<file path="src/rtl/alu32_pkg.sv">
`default_nettype none
// +----------------------------------------------------------------------+
// | Module      : alu32_pkg                                              |
// | Description : Opcodes, flag bit positions and the opcode enum shared |
// |               by the ALU core and the ALU register stage.            |
// | Revision    : 1.0 - initial release                                  |
// +----------------------------------------------------------------------+
package alu32_pkg;

    // Opcode encodings (5-bit ALUControl values)
    localparam logic [4:0] c_op_mov = 5'b00101;
    localparam logic [4:0] c_op_add = 5'b00110;
    localparam logic [4:0] c_op_sub = 5'b00111;
    localparam logic [4:0] c_op_mul = 5'b01000;
    localparam logic [4:0] c_op_div = 5'b01001;
    localparam logic [4:0] c_op_and = 5'b01010;
    localparam logic [4:0] c_op_or  = 5'b01011;
    localparam logic [4:0] c_op_shl = 5'b01100;
    localparam logic [4:0] c_op_shr = 5'b01101;
    localparam logic [4:0] c_op_cmp = 5'b01110;

    // Bit positions inside the {E, V, N, Z} flag vector
    localparam int FLAG_Z = 0;
    localparam int FLAG_N = 1;
    localparam int FLAG_V = 2;
    localparam int FLAG_E = 3;

    // Flag vector reported for illegal operations (E only)
    localparam logic [3:0] c_flags_err = 4'b1000;

    typedef enum logic [4:0] {
        OP_MOV = 5'b00101,
        OP_ADD = 5'b00110,
        OP_SUB = 5'b00111,
        OP_MUL = 5'b01000,
        OP_DIV = 5'b01001,
        OP_AND = 5'b01010,
        OP_OR  = 5'b01011,
        OP_SHL = 5'b01100,
        OP_SHR = 5'b01101,
        OP_CMP = 5'b01110
    } alu_op_e;

endpackage : alu32_pkg
`default_nettype wire

</file>
<file path="src/rtl/alu32_core.sv">
`default_nettype none
// +----------------------------------------------------------------------+
// | Module      : alu32_core                                             |
// | Description : Purely combinational ALU datapath. Produces the next   |
// |               result and {E,V,N,Z} flags from the operands, opcode   |
// |               and the currently held result (CMP keeps it).          |
// |               MUL/DIV exist only when ALU32_MULDIV_EN is defined;    |
// |               otherwise those opcodes fall into the error path.      |
// | Revision    : 1.0 - initial release                                  |
// +----------------------------------------------------------------------+
module alu32_core
    import alu32_pkg::*;
#(
    parameter int WIDTH = 32
) (
    input  logic signed [WIDTH-1:0] data1,
    input  logic signed [WIDTH-1:0] data2,
    input  logic        [4:0]       ALUControl,
    input  logic signed [WIDTH-1:0] cur_result,
    output logic signed [WIDTH-1:0] next_result,
    output logic        [3:0]       next_flags
);

    localparam int SHW = $clog2(WIDTH);
    localparam logic [WIDTH-1:0] c_min_neg = {1'b1, {(WIDTH-1){1'b0}}};

    logic signed [WIDTH-1:0] w_sum;
    logic signed [WIDTH-1:0] w_diff;
    logic                    w_add_ovf;
    logic                    w_sub_ovf;
    logic                    w_shift_big;
    logic        [WIDTH-1:0] w_shl;
    logic        [WIDTH-1:0] w_shr;

    assign w_sum  = data1 + data2;
    assign w_diff = data1 - data2;

    // Overflow when operand signs make the result sign impossible
    assign w_add_ovf = (data1[WIDTH-1] == data2[WIDTH-1]) && (w_sum[WIDTH-1]  != data1[WIDTH-1]);
    assign w_sub_ovf = (data1[WIDTH-1] != data2[WIDTH-1]) && (w_diff[WIDTH-1] != data1[WIDTH-1]);

    // Any set bit above the shift-index field means amount >= WIDTH
    assign w_shift_big = |data2[WIDTH-1:SHW];
    assign w_shl       = $unsigned(data1) << data2[SHW-1:0];
    assign w_shr       = $unsigned(data1) >> data2[SHW-1:0];

`ifdef ALU32_MULDIV_EN
    logic signed [2*WIDTH-1:0] w_a_ext;
    logic signed [2*WIDTH-1:0] w_b_ext;
    logic signed [2*WIDTH-1:0] w_prod;
    logic                      w_mul_ovf;
    logic signed [WIDTH-1:0]   w_quot;
    logic                      w_div_ovf;

    assign w_a_ext   = {{WIDTH{data1[WIDTH-1]}}, data1};
    assign w_b_ext   = {{WIDTH{data2[WIDTH-1]}}, data2};
    assign w_prod    = w_a_ext * w_b_ext;
    // Product fits only if the upper half is a pure sign extension of bit WIDTH-1
    assign w_mul_ovf = (w_prod[2*WIDTH-1:WIDTH-1] != {(WIDTH+1){w_prod[WIDTH-1]}});
    assign w_div_ovf = (data1 == c_min_neg) && (data2 == {WIDTH{1'b1}});
    // Operands forced safe on the cases handled separately below
    assign w_quot    = (data2 == '0 || w_div_ovf) ? '0 : data1 / data2;
`endif

    logic signed [WIDTH-1:0] w_res;
    logic                    w_v;
    logic                    w_err;
    logic                    w_cmp;

    // Opcode decode: select the datapath result and the overflow condition
    always_comb begin
        w_res = '0;
        w_v   = 1'b0;
        w_err = 1'b0;
        w_cmp = 1'b0;
        case (ALUControl)
            c_op_mov: w_res = data1;
            c_op_add: begin
                w_res = w_sum;
                w_v   = w_add_ovf;
            end
            c_op_sub: begin
                w_res = w_diff;
                w_v   = w_sub_ovf;
            end
`ifdef ALU32_MULDIV_EN
            c_op_mul: begin
                w_res = w_prod[WIDTH-1:0];
                w_v   = w_mul_ovf;
            end
            c_op_div: begin
                if (data2 == '0) begin
                    w_err = 1'b1;
                end else if (w_div_ovf) begin
                    w_res = c_min_neg;
                    w_v   = 1'b1;
                end else begin
                    w_res = w_quot;
                end
            end
`endif
            c_op_and: w_res = data1 & data2;
            c_op_or:  w_res = data1 | data2;
            c_op_shl: w_res = w_shift_big ? '0 : w_shl;
            c_op_shr: w_res = w_shift_big ? '0 : w_shr;
            c_op_cmp: w_cmp = 1'b1;
            default:  w_err = 1'b1;
        endcase
    end

    // Final result/flag formation: error, compare, or ordinary result flags
    always_comb begin
        next_result = '0;
        next_flags  = '0;
        if (w_err) begin
            next_flags = c_flags_err;
        end else if (w_cmp) begin
            next_result        = cur_result;
            next_flags[FLAG_Z] = (data1 == data2);
            next_flags[FLAG_N] = (data1 < data2);
        end else begin
            next_result        = w_res;
            next_flags[FLAG_Z] = (w_res == '0);
            next_flags[FLAG_N] = w_res[WIDTH-1];
            next_flags[FLAG_V] = w_v;
        end
    end

endmodule : alu32_core
`default_nettype wire

</file>
<file path="src/rtl/alu32_bits.sv">
`default_nettype none
// +----------------------------------------------------------------------+
// | Module      : alu32_bits                                             |
// | Description : Registered 32-bit ALU. One operation accepted every    |
// |               cycle; result and flags appear one cycle later.        |
// |               Optional MUL/DIV enabled by macro ALU32_MULDIV_EN.     |
// | Revision    : 1.0 - initial release                                  |
// +----------------------------------------------------------------------+
module alu32_bits
    import alu32_pkg::*;
#(
    parameter int WIDTH = 32
) (
    input  logic                    clk,
    input  logic                    reset,
    input  logic signed [WIDTH-1:0] data1,
    input  logic signed [WIDTH-1:0] data2,
    input  logic        [4:0]       ALUControl,
    output logic signed [WIDTH-1:0] ALUResult,
    output logic                    zero,
    output logic        [3:0]       RFlags
);

    logic signed [WIDTH-1:0] w_next_result;
    logic        [3:0]       w_next_flags;
    logic signed [WIDTH-1:0] r_result;
    logic        [3:0]       r_flags;
    logic                    r_zero;

    alu32_core #(
        .WIDTH (WIDTH)
    ) u_core (
        .data1       (data1),
        .data2       (data2),
        .ALUControl  (ALUControl),
        .cur_result  (r_result),
        .next_result (w_next_result),
        .next_flags  (w_next_flags)
    );

    // Output registers; reset clears them immediately and discards in-flight work
    always_ff @(posedge clk or posedge reset) begin
        if (reset) begin
            r_result <= '0;
            r_flags  <= '0;
            r_zero   <= 1'b0;
        end else begin
            r_result <= w_next_result;
            r_flags  <= w_next_flags;
            r_zero   <= w_next_flags[FLAG_Z];
        end
    end

    assign ALUResult = r_result;
    assign RFlags    = r_flags;
    assign zero      = r_zero;

endmodule : alu32_bits
`default_nettype wire

</file>
<file path="config.mk">
export PLATFORM = ihp-sg13g2
export DESIGN_NAME = alu32_bits
export DESIGN_NICKNAME = d
export VERILOG_FILES = /design/src/rtl/alu32_pkg.sv /design/src/rtl/alu32_core.sv /design/src/rtl/alu32_bits.sv
export SDC_FILE = /design/constraint.sdc
export NUM_CORES = 1
export LEC_CHECK = 0
export ABC_AREA = 1
export BUFFER_PORTS_ARGS = -buffer_cell sg13g2_buf_2
export CELL_PAD_IN_SITES_DETAIL_PLACEMENT = 0
export CELL_PAD_IN_SITES_GLOBAL_PLACEMENT = 1
export CORE_ASPECT_RATIO = 0.9
export CORE_MARGIN = 35
export CORE_UTILIZATION = 48
export CTS_CLUSTER_DIAMETER = 30
export CTS_CLUSTER_SIZE = 4
export DETAILED_ROUTE_END_ITERATION = 16
export PLACE_DENSITY_LB_ADDON = 0.1
export SYNTH_ARGS = -nofsm -noshare
export SYNTH_HDL_FRONTEND = slang
export SYNTH_HIERARCHICAL = 1
export SYNTH_SLANG_ARGS = --single-unit
</file>
<file path="constraint.sdc">
create_clock -name clk -period 3.42 [get_ports clk]
set_input_delay 0.171 -clock clk [delete_from_list [all_inputs] [get_ports clk]]
set_output_delay 0.171 -clock clk [all_outputs]
set_load 0.01 [all_outputs]
</file>
After elaboration in Yosys (flattened, before gate mapping):

Index checks and enable logic that the tools add are counted.

* $add $sub $neg: 2
* multiply operators: 0
* div/mod/pow operators: 0
* order comparisons: 1
* eq/ne operators: 14
* shift operators: 2
* muxes and demuxes: 11
* bitwise operators: 2
* reductions and logical operators: 5

Operators by type and width (number)
* 32-bit case mux with 7 select lines: 1
* 32-bit 2-to-1 mux: 4
* 32-bit adder: 1
* 32-bit AND: 1
* 32-bit equality test: 1
* 32-bit logical NOT: 1
* 32-bit < comparator: 1
* 32-bit bitwise OR: 1
* 32-bit by 5-bit left shift with 32-bit output: 1
* 32-bit by 5-bit right shift with 32-bit output: 1
* 32-bit subtractor: 1
* 27-bit OR reduction: 1
* 5-bit by 4-bit equality test with 1-bit output (second input constant): 5
* 5-bit by 3-bit equality test with 1-bit output (second input constant): 3
* 8-bit OR reduction: 1
* 1-bit 2-to-1 mux: 3
* 3-bit 2-to-1 mux: 1
* 1-bit != test: 3
* 1-bit logical AND: 2
* 2-bit 2-to-1 mux: 1
* 2-bit != test (second input constant): 1
* 1-bit case mux with 2 select lines: 1
* 1-bit equality test: 1

* bits in registers: 37
* bits in latches: 0
* bits in writable memories: 0
* memory bits (read-only): 0
* input bits: 71
* word-level logic and storage cells: 40
* memories: 0

Logic depth before layout (Yosys ltp):

Gate-level depths: netlist (run 1).

* word-level depth: 6
* gate-level depth with buffers: 35
* gate-level depth less buffers: 34

By module:

The synthesis (run 1) kept the hierarchy.

By module, submodules not included
* alu32_core: instances 1, cells each 1573, area an instance 13436.6 um^2, sequential area each 0.0 um^2
* alu32_bits: instances 1, cells each 38, area an instance 1778.1 um^2, sequential area each 1763.6 um^2

Worst setup path before layout (run 1):

OpenSTA, ideal clock, no wires.

* kind: input to register
* start point: input data2[2]
* end point: register r_flags[0], in the netlist RFlags[0]
* setup time: 0.122 ns
* arrival time: 2.115 ns
* data required time: 3.298 ns
* setup slack: 1.183 ns
* stages on the path: 35
* path buffers: 2
* path through: buf_8 inv_4 buf_8 nand2_2 nand2_1 nor2_1 nand2_2 nand2_2 nand2_2 nand2_1 nand2_1 nand2_2 nand2_1 nand2_2 nand2_1 nand2_1 nand2_2 nand2_2 nand3_1 nand2_2 nand3_1 nand2_1 nand2_2 nand2_2 nand2_2 nand2_1 nand2_1 nor2b_1 nor2b_1 nand2_1 nor2_1 nand3_1 nor3_1 nand2_2 a21oi_2

* word-level cells in the longest chain between the ends: 6

Ends and longest elaborated chain
* from (decl): line alu32_bits.sv:17 `input logic signed [WIDTH-1:0] data2,`
* parallel branches: the longest is 4 deep, another holds 32-bit subtractor
* 2-bit 2-to-1 mux *: line alu32_core.sv:117 `end else if (w_cmp) begin`
* 3-bit 2-to-1 mux *: line alu32_core.sv:115 `if (w_err) begin`
* named net w_next_flags[0]: line alu32_bits.sv:25 `logic [3:0] w_next_flags;`
* to (signal assigned): line alu32_bits.sv:49 `r_flags <= w_next_flags;`
* to (decl): line alu32_bits.sv:27 `logic [3:0] r_flags;`

Mark *: on every way through the listed nets, which the timed path passes.
A chain may end at the register's enable or synchronous reset.

Worst setup path in the final report (run 1):

* start point: input data2[1]
* end point: register r_flags[0], in the netlist RFlags[0]

Same word-level chain as after synthesis.

==> results of run 1 <==
==> worst max-delay path, delay by kind of cell <==
family	cells	cell delay, ps
and+or+nand+nor	20	2080
AOI/OAI and AO/OA	3	290
buffers and inverters	4	540
==> cell usage in the layout (no fill, tap or decap), drive strengths merged <==
cell type	netlist	final
nand2	429	429
buf	104	224
inv	191	195
nor2	184	184
a21oi	176	176
nand3	157	157
o21ai	128	128
dfrbpq	36	36
nor2b	27	27
nand2b	24	24
a21o	23	23
a22oi	23	23
a221oi	22	22
xnor2	20	20
nor3	17	17
and2	14	14
nand4	14	14
mux2	10	10
nor4	7	7
and3	3	3
nand3b	2	2
==> flip-flops by register name (all words and copies together), names as in the netlist <==
| signal | count |
|---|---|
| RFlags | 4 |
| ALUResult | 32 |
==> routing by layer <==
metal	part of all wire	global-route usage	up-vias	wire length [um]
Metal1	-	-	5520	-
Metal2	0.45	0.231	5244	22500
Metal3	0.47	0.178	567	23300
Metal4	0.069	0.00397	27	3410
Metal5	0.0071	0.00174	-	352
==> cell usage after synthesis (all sizes together) <==
library cell and instances:
nand2 429, inv 191, nor2 184, a21oi 176
nand3 157, o21ai 128, buf 104, dfrbpq 36
nor2b 27, nand2b 24, a21o 23, a22oi 23
a221oi 22, xnor2 20, nor3 17, and2 14
nand4 14, mux2 10, nor4 7, and3 3
nand3b 2
==> through the flow <==
step                      hold slack, ps  worst slack, ps   util  power [W]
after CTS                            256              516  0.529    0.00155
final                                263              385  0.529    0.00156
after global placement               291              403  0.521    0.00123
after global routing                 259              148  0.529    0.00165
after detailed placement             292              331  0.521    0.00123
after floorplan                      302             1180      -    0.00105
==> layout make-up <==
cell class                 count  area [um^2]
fill                        2094        14300
multi-input combinational   1280        11300
timing repair buffer         215         1770
sequential                    36         1760
inverter                     191         1060
clock buffer                   9          212
clock inverter                 4         21.8
==> logic make-up (layout without fill, tap and decap cells) <==
family | after synthesis | count (layout)
buffers and inverters | 295 | 419
xor gates and xnor gates | 20 | 20
and+or+nand+nor | 878 | 878
muxes | 10 | 10
DFF | 36 | 36
AOI/OAI and AO/OA | 372 | 372
==> power groups by stage <==
| stage | logic, W | clock network [W] | registers [W] |
|---|---|---|---|
| final | 0.000636 | 0.000320 | 0.000605 |
| after detailed placement | 0.000619 | 0 | 0.000610 |
| after global routing | 0.000699 | 0.000341 | 0.000606 |
| after global placement | 0.000617 | 0 | 0.000610 |
| after floorplan | 0.000435 | 0 | 0.000613 |
| after CTS | 0.000622 | 0.000322 | 0.000605 |
==> path summary, 6_finish.rpt <==
path                       cells past startpoint                       to               startpoint  slack, ps
setup / recovery                              27      RFlags[0]$_DFF_PP0_                 data2[1]        380
hold / removal                                 2  ALUResult[11]$_DFF_PP0_                    reset        260
setup reg to reg                               2   ALUResult[9]$_DFF_PP0_   ALUResult[9]$_DFF_PP0_       2950
hold reg to reg                                2  ALUResult[31]$_DFF_PP0_  ALUResult[31]$_DFF_PP0_        300
max in group asynchronous                      4  ALUResult[15]$_DFF_PP0_                    reset       2630
min in group clk                               2  ALUResult[31]$_DFF_PP0_  ALUResult[31]$_DFF_PP0_        300
==> impl_metrics.env, run 1 <==
export IMPL_outcome="finished clean"
export IMPL_core_area_um2=30400
export IMPL_clock_latency_ps=170
export IMPL_netlist_area_um2=15200
export IMPL_cts_setup_buffers=0
export IMPL_cts_num_sinks=36
export IMPL_grt_use_total=0.103
export IMPL_drive_above_1_share=0.117
export IMPL_final_nets=1804
export IMPL_nWellTaps=0
export IMPL_synth_seq_cells=36
export IMPL_synth_comb_area_leader="simple AND/OR/NAND/NOR gates"
export IMPL_cpMostUsedCell="nand2_1"
export IMPL_internal_power_w=0.00100
export IMPL_synthCells=1611
export IMPL_vias=11400
export IMPL_antenna_found_initial=0
export IMPL_die_area_um2=61600
export IMPL_slew_headroom=0.780
export IMPL_instances_no_fill=1735
export IMPL_clockBufferDepth=2
export IMPL_cp_max_fo=8
export IMPL_cp_arrival_ps=3080
export IMPL_grt_pass1_wl_mm=73.8
export IMPL_grt_pass1_vias=11000
export IMPL_hold_path_class="in2async"
export IMPL_clock_skew_ps=0
export IMPL_start_util=0.500
export IMPL_fin_crit_sh=0.887
export IMPL_die_height_um=239
export IMPL_cts_buffers=9
export IMPL_cp_start_kind="input pin"
export IMPL_p_leak_nw=915
export IMPL_ir_drop_mv=4.37
export IMPL_seqPwrFrac=0.387
export IMPL_ios=108
export IMPL_switching_power_w=0.000560
export IMPL_hold_viol=0
export IMPL_place_inst=1722
export IMPL_dpl_cell_area_um2=15900
export IMPL_synthSimpleGateAreaFrac=0.471
export IMPL_fp_row_count=43
export IMPL_crit_type="in2reg"
export IMPL_p_comb_frac=0.408
export IMPL_endpoint_kind="flop"
export IMPL_clkSlewWorstSetupHoldPaths_ps=30
export IMPL_die_w_um=258
export IMPL_synth_xor_area_frac=0.0191
export IMPL_powerDensity_nw_per_um2=97.1
export IMPL_tns_ps=0
export IMPL_cts_root_buf="buf_8"
export IMPL_fmax_mhz=329
export IMPL_avgSynthCellArea_um2=9.44
export IMPL_cpMaxStageDelayCell="nand3_1"
export IMPL_syn_to_final_growth_pct=5.75
export IMPL_wl_mm=49.5
export IMPL_slowest_delay_ps=200
export IMPL_vias_per_cell=6.55
export IMPL_synthTopCellsByArea="nand2_1, dfrbpq_1, a21oi_1, nand3_1, nor2_1"
export IMPL_grt_setup_unrepaired="false"
export IMPL_synthMuxAreaShare=0.0119
export IMPL_setup_viol=0
export IMPL_dp_hpwl_mm=43.1
export IMPL_wire_per_inst_um=28.6
export IMPL_synth_nets=1682
export IMPL_worst_pin_slew_ps=551
export IMPL_cts_tree="done"
export IMPL_htree_levels=3
export IMPL_grt_max_degree=9
export IMPL_final_max_slew_violation_count=0
export IMPL_synth_top_area_frac=0.176
export IMPL_synth_compound_area_share=0.239
export IMPL_port_buffers=107
export IMPL_ys_seq_area_frac=0.116
export IMPL_swShare=0.359
export IMPL_yosysUniqueCellTypes=31
export IMPL_holdBufCountCts=0
export IMPL_grt_overflow=0
export IMPL_yosys_warnings=4
export IMPL_cp_required_ps=3460
export IMPL_num_antenna_cells=0
export IMPL_stdcell_area_um2=16100
export IMPL_drv_cap=0
export IMPL_drv_fanout=0
export IMPL_gp_congestion=0.604
export IMPL_fin_crit_ps=3040
export IMPL_synth_top_cell_by_area="nand2_1"
export IMPL_drt_iter0_drc=852
export IMPL_ant_nets=0
export IMPL_first_pass_iters=5
export IMPL_ctsResizeCount=0
export IMPL_clkPwrFrac=0.205
export IMPL_drc=0
Power figures use the tool's default switching activity.
==> run 2, diff against run 1 <==
- ABC_AREA: 1 -> default
- CORE_UTILIZATION: 48 -> 53
- CTS_CLUSTER_DIAMETER: 30 -> 60
==> run 2 against run 1 <==
Sequential share of layout area shrank 2.6 points. Utilization grew 3.2 points. Critical path depth shrank 11. Combinational power grew 64%. Clock power grew 14%. Total power grew 29%.
==> impl_metrics.env, run 2 <==
export IMPL_cts_tree="done"
export IMPL_ctsResizeCount=0
export IMPL_die_height_um=257
export IMPL_reg2reg_from="ALUResult[7]$_DFF_PP0_"
export IMPL_core_area_um2=37600
export IMPL_hold_viol=0
export IMPL_final_nets=1909
export IMPL_p_leak_nw=1100
export IMPL_die_area_um2=71200
export IMPL_mostFrequentLayoutCell="buf_1"
export IMPL_cp_max_fo=8
export IMPL_ir_drop_mv=2.80
export IMPL_crit_chain="buf_2 > buf_8 > buf_1 > mux4_1 > mux4_1 > or2_1 > a221oi_1 > o21ai_1 > or3_1 > nor4_1 > nand4_1 > nor4_1 > nand4_1 > nor4_1 > nand4_1 > o21ai_1"
export IMPL_yosysUniqueCellTypes=40
export IMPL_outcome="finished clean"
export IMPL_slew_headroom=0.680
export IMPL_hold_path_class="in2async"
export IMPL_netlist_area_um2=20500
export IMPL_drive_above_1_share=0.0799
export IMPL_grt_pass1_vias=13800
export IMPL_dp_hpwl_mm=59.2
export IMPL_worst_pin_slew_ps=803
export IMPL_grt_setup_unrepaired="false"
export IMPL_cp_required_ps=3480
export IMPL_htree_levels=3
export IMPL_grt_use_total=0.125
export IMPL_synth_nets=1818
export IMPL_fp_row_count=48
export IMPL_cts_setup_buffers=0
export IMPL_final_max_slew_violation_count=0
export IMPL_wire_per_inst_um=38.1
export IMPL_cpMaxStageDelayCell="mux4_1"
export IMPL_tns_ps=0
export IMPL_ios=108
export IMPL_synth_top_area_frac=0.124
export IMPL_first_pass_iters=5
export IMPL_grt_pass1_wl_mm=102
export IMPL_drv_fanout=0
export IMPL_synth_top_cell_by_area="mux4_1"
export IMPL_clock_latency_ps=180
export IMPL_ant_nets=0
export IMPL_holdBufCountCts=0
export IMPL_die_w_um=277
export IMPL_cts_root_buf="buf_8"
export IMPL_wl_mm=70.2
export IMPL_yosys_top_cells_count="o21ai_1, buf_1, nand2_1, nor2_1, a21oi_1"
export IMPL_drc=0
export IMPL_dp_slack_ps=240
export IMPL_vias_per_cell=7.77
export IMPL_wl_metal4_mm=6.34
export IMPL_cts_buffers=9
export IMPL_antenna_found_initial=0
export IMPL_grt_overflow=0
export IMPL_largest_reg_flops=32
export IMPL_clock_skew_ps=0
export IMPL_finish_utilization=0.561
export IMPL_fmax_mhz=327
export IMPL_most_common_layout_cells="buf_1, o21ai_1, nand2_1"
export IMPL_cp_top_family="simple AND/OR/NAND/NOR gates"
export IMPL_cp_start_kind="input pin"
export IMPL_cts_num_sinks=36
export IMPL_ys_flop_type="dfrbpq_1"
export IMPL_topRoutingLayerUsed="Metal5"
export IMPL_hold_worst_slack_ps=234
export IMPL_grt_max_degree=9
export IMPL_worst_path_buf_inv=3
export IMPL_fin_ws_ps=361
export IMPL_synthCells=1747
export IMPL_synthTopCellsByArea="mux4_1, dfrbpq_1, o21ai_1, mux2_1, buf_1"
export IMPL_syn_to_final_growth_pct=2.84
export IMPL_drv_cap=0
export IMPL_setup_viol=0
export IMPL_yosysMostFrequentCell="o21ai_1"
export IMPL_nWellTaps=0
export IMPL_num_antenna_cells=0
export IMPL_clockBufferDepth=2
export IMPL_yosys_warnings=4
export IMPL_gp_congestion=0.663
export IMPL_ys_seq_area_frac=0.0859
export IMPL_n_fill_cell=2340
export IMPL_avgSynthCellArea_um2=11.7
export IMPL_port_buffers=107
export IMPL_synth_seq_cells=36
export IMPL_wl_metal2_mm=29.2
export IMPL_clkSlewWorstSetupHoldPaths_ps=40
export IMPL_powerDensity_nw_per_um2=95.7
export IMPL_cp_startpoint="data2[0]"
export IMPL_slowest_delay_ps=370
export IMPL_fin_crit_ps=3060
export IMPL_crit_type="in2reg"
export IMPL_cp_arrival_ps=3120
export IMPL_start_util=0.546
export IMPL_vias=14300
export IMPL_drt_iter0_drc=1152
export IMPL_fin_crit_sh=0.895
export IMPL_endpoint_kind="flop"
export IMPL_wl_metal3_mm=33.4
export IMPL_total_power_w=0.00202
==> run 2: cell type report <==
class | instances | area, um^2 | share of cell area
flip-flops and latches | 36 | 1760 | 0.0835
clock inverters | 4 | 21.8 | 0.00103
clock buffers | 9 | 212 | 0.0101
multi-input cells | 1382 | 16000 | 0.759
repair buffers | 337 | 2700 | 0.128
inverters | 72 | 399 | 0.0189
==> run 2: cells by family after synthesis <==
| logic type | count (synthesis) | share of synthesized area |
|---|---|---|
| xor+xnor | 45 | 0.0318 |
| compound gates | 445 | 0.228 |
| flops | 36 | 0.0859 |
| simple gates | 751 | 0.330 |
| mux | 141 | 0.190 |
| buf+inv | 329 | 0.134 |
==> run 2: where the power goes <==
group	internal (W)	switching [W]
sequential	0.000604	0.00000868
clock	0.000197	0.000167
combinational	0.000413	0.000628
==> run 2: worst paths after layout <==
check | end | depth (start not counted) | slack, ps
setup / recovery | RFlags[0]$_DFF_PP0_ | 16 | 360
setup reg to reg | ALUResult[7]$_DFF_PP0_ | 2 | 2840
max in group asynchronous | ALUResult[0]$_DFF_PP0_ | 6 | 2270
hold / removal | RFlags[3]$_DFF_PP0_ | 2 | 230
hold reg to reg | ALUResult[24]$_DFF_PP0_ | 2 | 300
min in group clk | ALUResult[24]$_DFF_PP0_ | 2 | 300
==> run 2: per-stage QoR <==
stage          cells  cell area [um^2]
2_1_floorplan   1747             20500
3_3_place_gp    1827             20900
3_5_place_dp    1827             20900
4_1_cts         1840             21100
5_1_grt         1840             21100
6_report        1840             21100
==> run 2: per-layer routing <==
| layer | up-vias | GRT usage |
|---|---|---|
| Metal2 | 6784 | 0.274 |
| Metal1 | 6542 | - |
| Metal5 | - | 0.00588 |
| Metal4 | 65 | 0.00990 |
| Metal3 | 914 | 0.217 |
==> run 3, diff against run 2 <==
- GPL_ROUTABILITY_DRIVEN: default -> 0
- PLACE_DENSITY: default -> 0.93
- PLACE_DENSITY_LB_ADDON: 0.1 -> default
==> run 3 against run 2 <==
Critical endpoint unchanged. Global-route usage decreased by 0.49 points. Final cell count decreased by 0.43%. Combinational power about the same. Critical path depth unchanged. Hold slack improved by 18 ps. Setup slack got worse by 32 ps. Sequential power about the same. Die area unchanged. Fmax decreased by 1.0%. Via count increased by 1.9%.
==> impl_metrics.env, run 3 (synthesis gave the netlist of run 2 again) <==
export IMPL_grt_pass1_vias=13600
export IMPL_nWellTaps=0
export IMPL_holdBufCountCts=0
export IMPL_antenna_found_initial=0
export IMPL_ant_nets=0
export IMPL_drt_iter0_drc=1470
export IMPL_drive_above_1_share=0.0770
export IMPL_grt_pass1_wl_mm=99.0
export IMPL_powerDensity_nw_per_um2=95.1
export IMPL_first_pass_iters=6
export IMPL_endpoint_kind="flop"
export IMPL_die_area_um2=71200
export IMPL_fin_crit_sh=0.904
export IMPL_ctsResizeCount=0
export IMPL_cp_required_ps=3480
export IMPL_dp_hpwl_mm=56.4
export IMPL_outcome="finished clean"
export IMPL_hold_viol=0
export IMPL_cpMaxStageDelayCell="nor4_1"
export IMPL_fp_row_count=48
export IMPL_cts_buffers=9
export IMPL_total_power_w=0.00200
export IMPL_core_area_um2=37600
export IMPL_grt_use_total=0.120
export IMPL_most_common_layout_cells="buf_1, o21ai_1, nand2_1"
export IMPL_ir_drop_mv=1.91
export IMPL_mostFrequentLayoutCell="buf_1"
export IMPL_hold_path_class="in2async"
export IMPL_syn_to_final_growth_pct=2.42
export IMPL_cts_root_buf="buf_8"
export IMPL_wire_per_inst_um=36.8
export IMPL_largest_reg_flops=32
export IMPL_cp_start_kind="input pin"
export IMPL_n_fill_cell=2261
export IMPL_worst_path_buf_inv=3
export IMPL_wl_mm=67.4
export IMPL_cp_max_fo=7
export IMPL_grt_overflow=0
export IMPL_clock_skew_ps=0
export IMPL_fmax_mhz=324
export IMPL_cts_num_sinks=36
export IMPL_clock_latency_ps=180
export IMPL_vias_per_cell=7.96
export IMPL_wl_metal3_mm=30.9
export IMPL_drv_cap=0
export IMPL_cts_tree="done"
export IMPL_num_antenna_cells=0
export IMPL_cp_top_family="simple AND/OR/NAND/NOR gates"
export IMPL_crit_chain="buf_2 > buf_1 > buf_1 > mux4_1 > a22oi_1 > a21oi_1 > o21ai_1 > nand2_1 > a221oi_1 > and4_1 > nand4_1 > nor4_1 > nand4_1 > nor4_1 > nand4_1 > o21ai_1"
export IMPL_slowest_delay_ps=360
export IMPL_crit_type="in2reg"
export IMPL_final_max_slew_violation_count=0
export IMPL_die_w_um=277
export IMPL_die_height_um=257
export IMPL_drv_fanout=0
export IMPL_p_leak_nw=1110
export IMPL_clockBufferDepth=2
export IMPL_grt_max_degree=9
export IMPL_ios=108
export IMPL_slew_headroom=0.692
export IMPL_start_util=0.546
export IMPL_setup_viol=0
export IMPL_seq_area_um2=1760
export IMPL_reg2reg_slack_ps=2850
export IMPL_fin_crit_ps=3090
export IMPL_grt_setup_unrepaired="false"
export IMPL_multi_input_area_um2=16000
export IMPL_clkSlewWorstSetupHoldPaths_ps=40
export IMPL_cpMostUsedCell="nand4_1"
export IMPL_cts_setup_buffers=0
export IMPL_wl_metal2_mm=27.4
export IMPL_htree_levels=3
export IMPL_vias=14600
export IMPL_tns_ps=0
export IMPL_cp_arrival_ps=3150
export IMPL_drc=0
export IMPL_final_nets=1901
export IMPL_worst_pin_slew_ps=772
export IMPL_port_buffers=107
export IMPL_wl_metal4_mm=7.98
[run 3: area by class of cell]
| class | count | area share |
|---|---|---|
| flip-flops and latches | 36 | 0.0839 |
| inverters | 72 | 0.0190 |
| multi-input cells | 1382 | 0.762 |
| clock inverters | 4 | 0.00104 |
| repair buffers | 329 | 0.124 |
| clock buffers | 9 | 0.0101 |
[run 3: path summary, 6_finish.rpt]
check / start / endpoint / cells past startpoint
worst min register to register: ALUResult[26]$_DFF_PP0_ / ALUResult[26]$_DFF_PP0_ / 2
max in group asynchronous: reset / ALUResult[3]$_DFF_PP0_ / 4
worst max register to register: ALUResult[13]$_DFF_PP0_ / ALUResult[13]$_DFF_PP0_ / 2
min in group clk: ALUResult[26]$_DFF_PP0_ / ALUResult[26]$_DFF_PP0_ / 2
worst min-delay path: reset / ALUResult[19]$_DFF_PP0_ / 2
worst max-delay path: data2[0] / RFlags[0]$_DFF_PP0_ / 16
[run 3: power by group]
group	internal, W	switching [W]	total [W]
clock	0.000197	0.000157	0.000355
sequential	0.000604	0.00000824	0.000612
combinational	0.000410	0.000621	0.00103
[run 3: through the flow]
step / instance area [um^2] / std cells / hold WS (ps) / worst slack [ps] / utilization
after floorplan: 20500 / 1747 / 302 / 1000 / -
after global placement: 20800 / 1819 / 291 / 304 / 0.553
after detailed placement: 20800 / 1819 / 291 / 203 / 0.553
after CTS: 21000 / 1832 / 232 / 419 / 0.559
after global routing: 21000 / 1832 / 226 / 148 / 0.559
final: 21000 / 1832 / 252 / 329 / 0.559
[run 3: metal layers]
metal   vias to the layer above  share of wire  GRT usage
Metal5                        -          0.016    0.00395
Metal4                      106           0.12     0.0151
Metal3                     1218           0.46      0.200
Metal2                     6720           0.41      0.270
Metal1                     6535              -          -
[run 3: worst register-to-register path, stage delays in order, from the launching register on]
cell and delay (ps):
dfrbpq_1 210, a221oi_1 170, o21ai_1 60
